File: src/rtl/pulse_stretcher.sv
// rtl/pulse_stretcher.sv - stretches single-cycle event pulses into a fixed-length level with optional lockout gap
// Optional retrigger-in-HOLD behaviour: define PULSE_STRETCHER_RETRIGGER_EN.
module pulse_stretcher #(
  parameter int HOLD_CYCLES = 8,
  parameter int GAP_CYCLES  = 2,
  parameter int CNT_W       = 16
) (
  input  logic clk,
  input  logic reset,
  input  logic a,
  output logic en,
  output logic busy,
  output logic drop
);

  typedef enum logic [1:0] {
    IDLE = 2'd0,
    HOLD = 2'd1,
    GAP  = 2'd2
  } state_t;

  localparam logic [CNT_W-1:0] HOLD_LOAD = CNT_W'(HOLD_CYCLES - 1);
  localparam logic [CNT_W-1:0] GAP_LOAD  = (GAP_CYCLES > 0) ? CNT_W'(GAP_CYCLES - 1) : '0;
  localparam logic [CNT_W-1:0] CNT_ONE   = CNT_W'(1);

  state_t           state_q, state_d;
  logic [CNT_W-1:0] cnt_q, cnt_d;
  logic             drop_q, drop_d;

  always_ff @(posedge clk or negedge reset) begin
    if (!reset) begin
      state_q <= IDLE;
      cnt_q   <= '0;
      drop_q  <= 1'b0;
    end else begin
      state_q <= state_d;
      cnt_q   <= cnt_d;
      drop_q  <= drop_d;
    end
  end

  always_comb begin
    state_d = state_q;
    cnt_d   = cnt_q;
    drop_d  = 1'b0;
    case (state_q)
      IDLE: begin
        if (a) begin
          state_d = HOLD;
          cnt_d   = HOLD_LOAD;
        end
      end
      HOLD: begin
`ifdef PULSE_STRETCHER_RETRIGGER_EN
        if (a) begin
          cnt_d = HOLD_LOAD;
        end else if (cnt_q == '0) begin
`else
        drop_d = a;
        if (cnt_q == '0) begin
`endif
          // A zero-length gap skips straight back to IDLE.
          if (GAP_CYCLES > 0) begin
            state_d = GAP;
            cnt_d   = GAP_LOAD;
          end else begin
            state_d = IDLE;
            cnt_d   = '0;
          end
        end else begin
          cnt_d = cnt_q - CNT_ONE;
        end
      end
      GAP: begin
        drop_d = a;
        if (cnt_q == '0) begin
          state_d = IDLE;
        end else begin
          cnt_d = cnt_q - CNT_ONE;
        end
      end
      default: begin
        state_d = IDLE;
        cnt_d   = '0;
      end
    endcase
  end

  always_comb begin
    en   = (state_q == HOLD);
    busy = (state_q != IDLE);
    drop = drop_q;
  end

endmodule

File: config.mk
export PLATFORM = ihp-sg13g2
export DESIGN_NAME = pulse_stretcher
export DESIGN_NICKNAME = d
export VERILOG_FILES = /design/src/rtl/pulse_stretcher.sv
export SDC_FILE = /design/constraint.sdc
export NUM_CORES = 1
export LEC_CHECK = 0
export ABC_AREA = 1
export BUFFER_PORTS_ARGS = -buffer_cell sg13g2_buf_4
export CAP_MARGIN = 15
export CORE_AREA = 18 18 81 84
export DETAILED_ROUTE_END_ITERATION = 10
export DIE_AREA = 0 0 99 102
export GPL_ROUTABILITY_DRIVEN = 0
export PLACE_DENSITY = 0.68
export SETUP_SLACK_MARGIN = 0.5
export SYNTH_ARGS = -nofsm -noshare
export SYNTH_HDL_FRONTEND = slang
export SYNTH_SLANG_ARGS = --single-unit
File: constraint.sdc
create_clock -name clk -period 1.7 [get_ports clk]
set_input_delay 0.085 -clock clk [delete_from_list [all_inputs] [get_ports clk]]
set_output_delay 0.085 -clock clk [all_outputs]
set_load 0.02 [all_outputs]
* Word-level counts from Yosys, hierarchy flattened
Index checks and enable logic that the tools add are counted.
Operators by class: $add $sub $neg 1, eq/ne operators 6, multiplexer cells 9, reduce and logical (&&, ||, !) cells 6
Operators with widths (number):
- two-way mux 16 bit | 3
- one-hot mux 16 bit (3 select lines) | 1
- logical NOT 16 bit | 1
- subtractor 16 x 1 -> 16 bit, second input constant | 1
- two-way mux 2 bit | 3
- inequality test 2 bit, second input constant | 3
- one-hot mux 2 bit (3 select lines) | 1
- AND reduction 3 bit | 1
- equality test 2 x 1 -> 1 bit, second input constant | 1
- equality test 2 bit, second input constant | 1
- logical NOT 2 bit | 1
- inequality test 2 x 1 -> 1 bit, second input constant | 1
- AND reduction 2 bit | 1
- nonzero test 2 bit | 1
- OR reduction 2 bit | 1
- two-way mux 1 bit | 1
Storage, ports and cells: register bits 19, output and inout bits 3, word-level logic and storage cells 25

* Depth between registers and ports, before layout
Gate-level depths: netlist (run 1).
depth in word-level cells 3, gate-level depth with buffers 12, mapped depth without buffers 12

* Worst setup path after synthesis (run 1)
No wires, ideal clock.
path kind reg2reg, from register cnt_q[0], to register cnt_q[12], arrival 1635 ps, setup slack -63 ps, stages on the path, launching flop included 13, buffers on the path 1, period minus slack after synthesis 1763 ps, cell sequence dfrbpq_1 -> nor2_2 -> nand3_1 -> nor3_2 -> nand3_1 -> nor3_2 -> nand3_1 -> nor3_2 -> nand4_1 -> nand2_2 -> buf_8 -> nand2_2 -> o21ai_1
Between the ends: word-level cells in the longest chain between the ends 3
Ends and longest elaborated chain:
- start: declaration | line 27 | logic [CNT_W-1:0] cnt_q, cnt_d;
- start signal: assignment | line 37 | cnt_q <= cnt_d;
- subtractor 16 x 1 -> 16 bit / logical NOT 16 bit (equally long branches)
- two-way mux 16 bit, or another cell as far along | line 76 | if (cnt_q == '0) begin
- one-hot mux 16 bit (3 select lines) / AND reduction 2 bit (equally long branches)
Parallel ways exist; a longest one is shown, timed or not. The select of a mux whose other input is x is not followed. A chain may end at the register's enable or synchronous reset.

* Final worst setup path (run 1)
from register cnt_q[0], to register cnt_q[7]
The elaborated chain is that of the path after synthesis.

==> results of run 1 <==
[where the power goes]
group          internal (mW)  switching (mW)
clock network         0.0733           0.102
logic                0.00423         0.00746
registers              0.569        0.000220
total                  0.647           0.109
[layer usage]
metal / share of wire / vias to the layer above / track usage
Metal5: 0 / - / 0
Metal4: 0.019 / 0 / 0
Metal3: 0.41 / 15 / 0.0658
Metal2: 0.58 / 346 / 0.111
Metal1: - / 451 / -
[cell usage in the layout, fill, tap and decap left out]
cell type	instances
inv_1	14
nor2_2	2
xor2_1	3
a21o_1	2
buf_2	9
nand2b_1	2
nand4_1	1
xnor2_1	8
nand2_2	16
buf_4	5
a21oi_1	8
nor2b_1	1
buf_8	2
dfrbpq_1	17
nor2_1	8
dfrbpq_2	2
nand2_1	6
nor3_2	3
nand3_1	4
a21oi_2	1
a22oi_1	1
inv_2	1
buf_1	24
o21ai_1	11
[worst register-to-register path, stage delays in order, from the launching register on]
cell and delay [ns]:
dfrbpq_2 0.20, nor2_2 0.06, nand3_1 0.11, nor3_2 0.10
nand3_1 0.12, nor3_2 0.11, nand3_1 0.14, nor3_2 0.14
nand3_1 0.14, nand2_2 0.12, buf_1 0.10, a21oi_1 0.03
nand2b_1 0.09
[path summary, 6_finish.rpt]
path	startpoint	end	slack (ns)	cells past startpoint
worst max-delay path	cnt_q[0]	cnt_q[7]	0.12	12
max in group asynchronous	reset	cnt_q[5]	1.33	2
worst min-delay path	reset	cnt_q[10]	0.07	1
worst max register to register	cnt_q[0]	cnt_q[7]	0.12	12
min in group clk	a	drop	0.07	3
worst min register to register	cnt_q[2]	cnt_q[2]	0.30	2
[layout make-up]
cell class / instances / area (sq um)
flip-flops and latches: 19 / 934
multi-input cells: 77 / 804
clock inverters: 1 / 5.44
inverters: 14 / 78.0
fillers: 223 / 1810
repair buffers: 33 / 316
clock buffers: 7 / 59.9
[repair_timing]
| item | CTS | global route |
|---|---|---|
| setup buffers | 11 | 3 |
| pin swaps | 8 | 8 |
| resized for setup | 7 | 5 |
| endpoints found under the setup margin | 18 | 18 |
[cell families after synthesis]
logic type	share of synthesized area
AO/OA/AOI/OAI	0.119
XOR/XNOR	0.0871
buffers and inverters	0.0683
flip-flops	0.508
AND/OR/NAND/NOR	0.218
[stage by stage]
stage                     TNS [ns]  setup slack [ns]  cell area (sq um)
after floorplan             -0.519           -0.0555               1840
after global placement           0            0.0837               1980
after detailed placement         0            0.0246               1980
after CTS                        0            0.0450               2150
after global routing       -0.0903           -0.0276               2200
final                            0             0.120               2200
[sequential cells by signal (all words and copies together) (netlist names)]
signal   count
state_q      2
drop         1
cnt_q       16
==> results.cfg, run 1 <==
[critical_path]
required_ns = 1.79
crit_chain = nor2_2, nand3_1, nor3_2, nand3_1, nor3_2, nand3_1, nor3_2, nand3_1, nand2_2, buf_1, a21oi_1, nand2b_1
arrival_ns = 1.67
path_buf_inv = 1
cp_slowest_cell = dfrbpq_2
cp_slowest_stage_delay_ns = 0.20
cp_common_cell = nand3_1
critPathMaxFanout = 8
cp_top_family = simple AND/OR/NAND/NOR gates
cp-end-kind = flop
critPathKind = reg -> reg
cp-start-kind = flop

[synthesis]
synthTopCellsByArea = dfrbpq_1, nand2_2, xnor2_1
synth.most_common_cell = dfrbpq_1
synthCells = 112
synth_warnings = 1
netlist_area_sq_um = 1830
yosysUniqueCellTypes = 19
synthFlopType = dfrbpq_1
synth.top_cell.area_share = 0.508
ys_ff_latch = 19
syn_nets = 115
syn_area_per_cell_sq_um = 16.4
ys_seq_area_frac = 0.508
synth_area_leader_cell = dfrbpq_1
yosys-top-cells-count = dfrbpq_1, inv_1, nand2_1, nand2_2, o21ai_1

[global_route]
grt_pass1_wl_mm = 4.69
grtUsageTotal = 0.0432
grt_pass1_vias = 823
grt_max_degree = 9
antenna_found_initial = 0
grt-ovfl-total = 0

[final_layout]
fin_util = 0.548
drive_gt1_frac = 0.272
antennaDiodeCount = 0
final_nets = 153
instances_no_fill = 151
area_growth_pct = 19.9

[clocking]
clk_path_buf_depth = 2
hold_buffers = 0
numCtsBuffers = 5
h-tree-depth = 2
cts.clk_slew.worst_paths_ns = 0.06
root_buffer = buf_2
clk_latency_ns = 0.20
cts_tree = done
clock_sinks = 19

[route]
drt.antenna.violating_nets = 0
drtIter0Drc = 31
wl_metal4_um = 52
post_drt_wl_per_cell_um = 18.2
wl_metal2_mm = 1.58
first_pass_iters = 4
routed_wl_mm = 2.75
vias = 812
via_per_inst = 5.38
post-route-drc-count = 0
route.metal3.wl_mm = 1.12

[sta]
drv_fanout = 0
worstMarginPinSlew_ns = 0.228
timing.hold.ws_ns = 0.0679
setup_viol = 0
rsz0062_at_grt = true
period_share = 0.930
relSlewSlack = 0.909
hold_violations = 0
fin_skew_ns = 0.00846
fmax_mhz = 633
drv_slew = 0
period_needed_ns = 1.58

[die]
pin_count = 6
core_area_sq_um = 4010
die_h_um = 102
die_w_um = 99
die_area_sq_um = 10100
start_util = 0.457
num_rows = 17
taps = 0

[run_status]
outcome = finished, final reports clean

[power]
powerDensity_nw_per_um2 = 344
p_total_uw = 756
p_leak_nw = 126
irDropWorstVdd_uv = 2450

[place]
dpl.hpwl_mm = 1.89
port_buffers = 5
dp_cells = 129

[job]
cap_viol_max_count = 0

[min_path]
hp-class = in -> async
Note: power is estimated with default switching activity, not from simulation.
==> run 2, diff against run 1 <==
--- a/config.mk
+++ b/config.mk
@@ -13,6 +13,7 @@
 export DIE_AREA = 0 0 99 102
 export GPL_ROUTABILITY_DRIVEN = 0
 export PLACE_DENSITY = 0.68
+export REMOVE_ABC_BUFFERS = 1
 export SETUP_SLACK_MARGIN = 0.5
 export SYNTH_ARGS = -nofsm -noshare
 export SYNTH_HDL_FRONTEND = slang
==> results.cfg, run 2 (synthesis gave the netlist of run 1 again) <==
[critical_path]
cp_common_cell = buf_1
cp_slowest_stage_delay_ns = 0.20
cp-end-kind = flop
path_buf_inv = 18
cp-start-kind = flop
cp_slowest_cell = dfrbpq_2
cp_top_family = buffers and inverters
arrival_ns = 1.95
critPathMaxFanout = 2
critPathKind = reg -> reg
required_ns = 1.77
crit_chain = nor2_2, buf_1, buf_1, buf_1, buf_1, buf_1, buf_2, buf_2, buf_2, buf_2, buf_2, buf_1, buf_1, buf_1, buf_2, buf_2, buf_8, buf_8, buf_8, xnor2_1, nand2_1, a21oi_1

[sta]
relSlewSlack = 0.907
drv_slew = 0
fmax_mhz = 533
period_needed_ns = 1.88
fin_skew_ns = 0.0112
drv_fanout = 0
worstMarginPinSlew_ns = 0.233
hold_violations = 0
setup_ws_ns = -0.175
period_share = 1.10
setup_viol = 18
rsz0062_at_grt = true

[power]
pwr-share-seq = 0.772
p_leak_nw = 114
p_comb_frac = 0.016
p_sw_frac = 0.141
power.internal_uw = 634
irDropWorstVdd_uv = 1270
p_switching_uw = 104
powerDensity_nw_per_um2 = 297
clkPwrFrac = 0.212

[global_route]
grt_pass1_wl_mm = 5.74
antenna_found_initial = 0
grt-ovfl-total = 0
grt_max_degree = 9
grtUsageTotal = 0.0529
grt_pass1_vias = 961

[run_status]
outcome = finished with violations
violations = setup timing

[route]
post-route-drc-count = 0
via_per_inst = 5.73
post_drt_wl_per_cell_um = 21.5
first_pass_iters = 4
drt.antenna.violating_nets = 0
drtIter0Drc = 63
routed_wl_mm = 3.76
vias = 1003

[clocking]
root_buffer = buf_2
hold_buffers = 0
clk_latency_ns = 0.20
clock_sinks = 19
cts.clk_slew.worst_paths_ns = 0.06
numCtsBuffers = 5
clk_path_buf_depth = 2
h-tree-depth = 2
cts_tree = done

[final_layout]
fill_cells = 201
multi_input_area_sq_um = 822
largest-register = cnt_q
area_growth_pct = 35.5
antennaDiodeCount = 0
final_common_cell = buf_1
fin_util = 0.619
final_nets = 179
layout_common_cells = buf_1, dfrbpq_1, buf_2
seq_area_sq_um = 934
largest_register_ffs = 16
drive_gt1_frac = 0.320

[place]
port_buffers = 5
pre_cts_slack_ns = 0.00640
dpl.hpwl_mm = 1.91

[die]
num_rows = 17
die_h_um = 102
taps = 0
core_area_sq_um = 4010
die_w_um = 99
die_area_sq_um = 10100
pin_count = 6
start_util = 0.457

[min_path]
hp-class = in -> async

[job]
cap_viol_max_count = 0
-- run 2: path summary, 6_finish.rpt --
kind                            startpoint         to  slack [ns]  cells after the start
worst max-delay path              cnt_q[0]   cnt_q[2]       -0.18                     22
worst min-delay path                 reset  cnt_q[12]        0.07                      1
worst max register to register    cnt_q[0]   cnt_q[2]       -0.18                     22
worst min register to register   cnt_q[15]  cnt_q[15]        0.30                      2
max in group asynchronous            reset   cnt_q[3]        1.33                      2
min in group clk                         a       drop        0.08                      3
-- run 2: metrics by stage --
step	power [mW]	hold WS [ns]	TNS, ns	instances	cell area (sq um)
3_5_place_dp	0.590	0.273	0	126	1960
5_1_grt	0.762	0.0507	-4.02	175	2480
6_report	0.738	0.0711	-1.08	175	2480
4_1_cts	0.743	0.0642	0	169	2330
2_1_floorplan	0.580	0.182	-1.39	110	1790
3_3_place_gp	0.590	0.270	0	126	1960
-- run 2: layout make-up --
class | count | share of cell area
multi-input combinational | 77 | 0.331
clock inverter | 1 | 0.00219
clock buffer | 5 | 0.0183
timing repair buffer | 59 | 0.241
inverter | 14 | 0.0314
sequential | 19 | 0.376
-- run 2: repair_timing --
action                     4_1_cts  5_1_grt
setup endpoints to repair       18       18
pin swaps                       10       10
gates resized for setup         14       22
setup buffers                   37        6
-- run 2: worst reg2reg max path, stage delays in order, from the launching register on --
cell and delay [ns]:
dfrbpq_2 0.20, nor2_2 0.08, buf_1 0.09, buf_1 0.07, buf_1 0.06, buf_1 0.06, buf_1 0.07, buf_2 0.07
buf_2 0.07, buf_2 0.07, buf_2 0.07, buf_2 0.07, buf_1 0.06, buf_1 0.07, buf_1 0.07, buf_2 0.08
buf_2 0.08, buf_8 0.07, buf_8 0.06, buf_8 0.07, xnor2_1 0.08, nand2_1 0.07, a21oi_1 0.07
-- run 2: metal layers --
layer / up-vias / track usage / routed length (um)
Metal1: 500 / - / -
Metal2: 464 / 0.144 / 2030
Metal3: 39 / 0.0702 / 1420
Metal4: 0 / 0.00517 / 307
Metal5: - / 0 / 0
-- run 2: power groups by stage --
stage | combinational [mW] | sequential [mW] | clock [mW]
global route | 0.0131 | 0.568 | 0.181
global placement | 0.0120 | 0.578 | 0
CTS | 0.0122 | 0.569 | 0.162
finish | 0.0120 | 0.570 | 0.157
floorplan | 0.000763 | 0.579 | 0
detailed placement | 0.0122 | 0.578 | 0
==> run 3, diff against run 2 <==
--- a/config.mk
+++ b/config.mk
@@ -13,6 +13,7 @@
 export DIE_AREA = 0 0 99 102
 export GPL_ROUTABILITY_DRIVEN = 0
 export PLACE_DENSITY = 0.68
+export RECOVER_POWER = 25
 export REMOVE_ABC_BUFFERS = 1
 export SETUP_SLACK_MARGIN = 0.5
 export SYNTH_ARGS = -nofsm -noshare
==> results.cfg, run 3 (synthesis gave the netlist of run 1 again) <==
[critical_path]
cp-end-kind = flop
cp_slowest_cell = dfrbpq_2
required_ns = 1.77
cp.depth = 22
cp_slowest_stage_delay_ns = 0.20
cp_common_cell = buf_1
cp_top_family = buffers and inverters
arrival_ns = 1.95
reg2reg_depth = 22
reg2reg_slack_ns = -0.18
r2r_start = cnt_q[0]
cp-start-kind = flop
r2r-end = cnt_q[2]
crit_end = cnt_q[2]
crit_chain = nor2_2, buf_1, buf_1, buf_1, buf_1, buf_1, buf_2, buf_2, buf_2, buf_2, buf_2, buf_1, buf_1, buf_1, buf_2, buf_2, buf_8, buf_8, buf_8, xnor2_1, nand2_1, a21oi_1
path_buf_inv = 18
critPathKind = reg -> reg
critPathMaxFanout = 2
critical_path.startpoint = cnt_q[0]

[route]
vias = 1003
drtIter0Drc = 63
routed_wl_mm = 3.76
post_drt_wl_per_cell_um = 21.5
route.metal3.wl_mm = 1.42
wl_metal4_um = 307
first_pass_iters = 4
wl_metal2_mm = 2.03
post-route-drc-count = 0
via_per_inst = 5.73
drt.antenna.violating_nets = 0

[sta]
hold_violations = 0
rsz0062_at_grt = true
worstMarginPinSlew_ns = 0.233
drv_fanout = 0
setup_ws_ns = -0.175
relSlewSlack = 0.907
period_share = 1.10
setup_viol = 18
fmax_mhz = 533
fin_skew_ns = 0.0112
drv_slew = 0
period_needed_ns = 1.88

[die]
pin_count = 6
start_util = 0.457
die_w_um = 99
core_area_sq_um = 4010
die_h_um = 102
taps = 0
die_area_sq_um = 10100
num_rows = 17

[final_layout]
area_growth_pct = 35.1
final_nets = 179
largest_register_ffs = 16
antennaDiodeCount = 0
largest-register = cnt_q
layout_common_cells = buf_1, dfrbpq_1, buf_2
fin_util = 0.618
drive_gt1_frac = 0.314
final_common_cell = buf_1
final_area_sq_um = 2480

[power]
irDropWorstVdd_uv = 1270
powerDensity_nw_per_um2 = 298
p_leak_nw = 114

[clocking]
numCtsBuffers = 5
clk_latency_ns = 0.20
h-tree-depth = 2
clock_sinks = 19
cts_tree = done
cts.clk_slew.worst_paths_ns = 0.06
clk_path_buf_depth = 2
root_buffer = buf_2

[global_route]
antenna_found_initial = 0
grt_max_degree = 9
grt-ovfl-total = 0
grtUsageTotal = 0.0529
grt_pass1_wl_mm = 5.74
grt_pass1_vias = 961

[job]
cap_viol_max_count = 0

[run_status]
outcome = finished with violations
violations = setup timing

[place]
pre_cts_slack_ns = 0.00640
dpl.hpwl_mm = 1.91
port_buffers = 5
placed_area_sq_um = 1960

[min_path]
hold_depth = 3
hp-class = in -> reg
[run 3: cell count changes in the layout (fill, tap and decap cells not counted)]
cell | before | now
buf_1 | 36 | 37
buf_4 | 5 | 4
[run 3: through the flow]
step                      instances  setup TNS (ns)  power [mW]  hold slack [ns]
final                           175           -1.08       0.738           0.0798
after detailed placement        126               0       0.590            0.273
after global routing            175           -4.02       0.761           0.0594
after floorplan                 110           -1.39       0.580            0.182
after global placement          126               0       0.590            0.270
after CTS                       169               0       0.743           0.0642
[run 3: worst min path at each step]
| stage | start | to |
|---|---|---|
| floorplan | reset | cnt_q[0] |
| global placement | a | drop |
| detailed placement | a | drop |
| finish | a | drop |
| global route | a | drop |
| CTS | a | drop |
[run 3: what timing repair did]
item / 4_1_cts / 5_1_grt
setup endpoints to repair: 18 / 18
setup buffers: 37 / 6
hold buffers: 0 / 0
pin swaps: 10 / 10
gates resized for setup: 14 / 22
[run 3: area by class of cell]
| class | instances | area (sq um) |
|---|---|---|
| Fill cell | 202 | 1530 |
| Sequential cell | 19 | 934 |
| Multi-Input combinational cell | 77 | 822 |
| Timing Repair Buffer | 59 | 591 |
| Inverter | 14 | 78.0 |
| Clock buffer | 5 | 45.4 |
| Clock inverter | 1 | 5.44 |
[run 3: worst min-delay path, cell delays in order]
cell and delay (ns):
buf_4 0.06, inv_1 0.05, nor2_1 0.05
[run 3: per-layer routing]
layer,vias up,global-route usage,share of wire
Metal4,0,0.00517,0.082
Metal5,-,0,0
Metal1,500,-,-
Metal3,39,0.0702,0.38
Metal2,464,0.144,0.54
[run 3: power by group]
part | total [mW] | switching [mW] | internal [mW]
Combinational | 0.0112 | 0.00773 | 0.00348
Sequential | 0.570 | 0.000188 | 0.569
Clock | 0.157 | 0.0964 | 0.0602
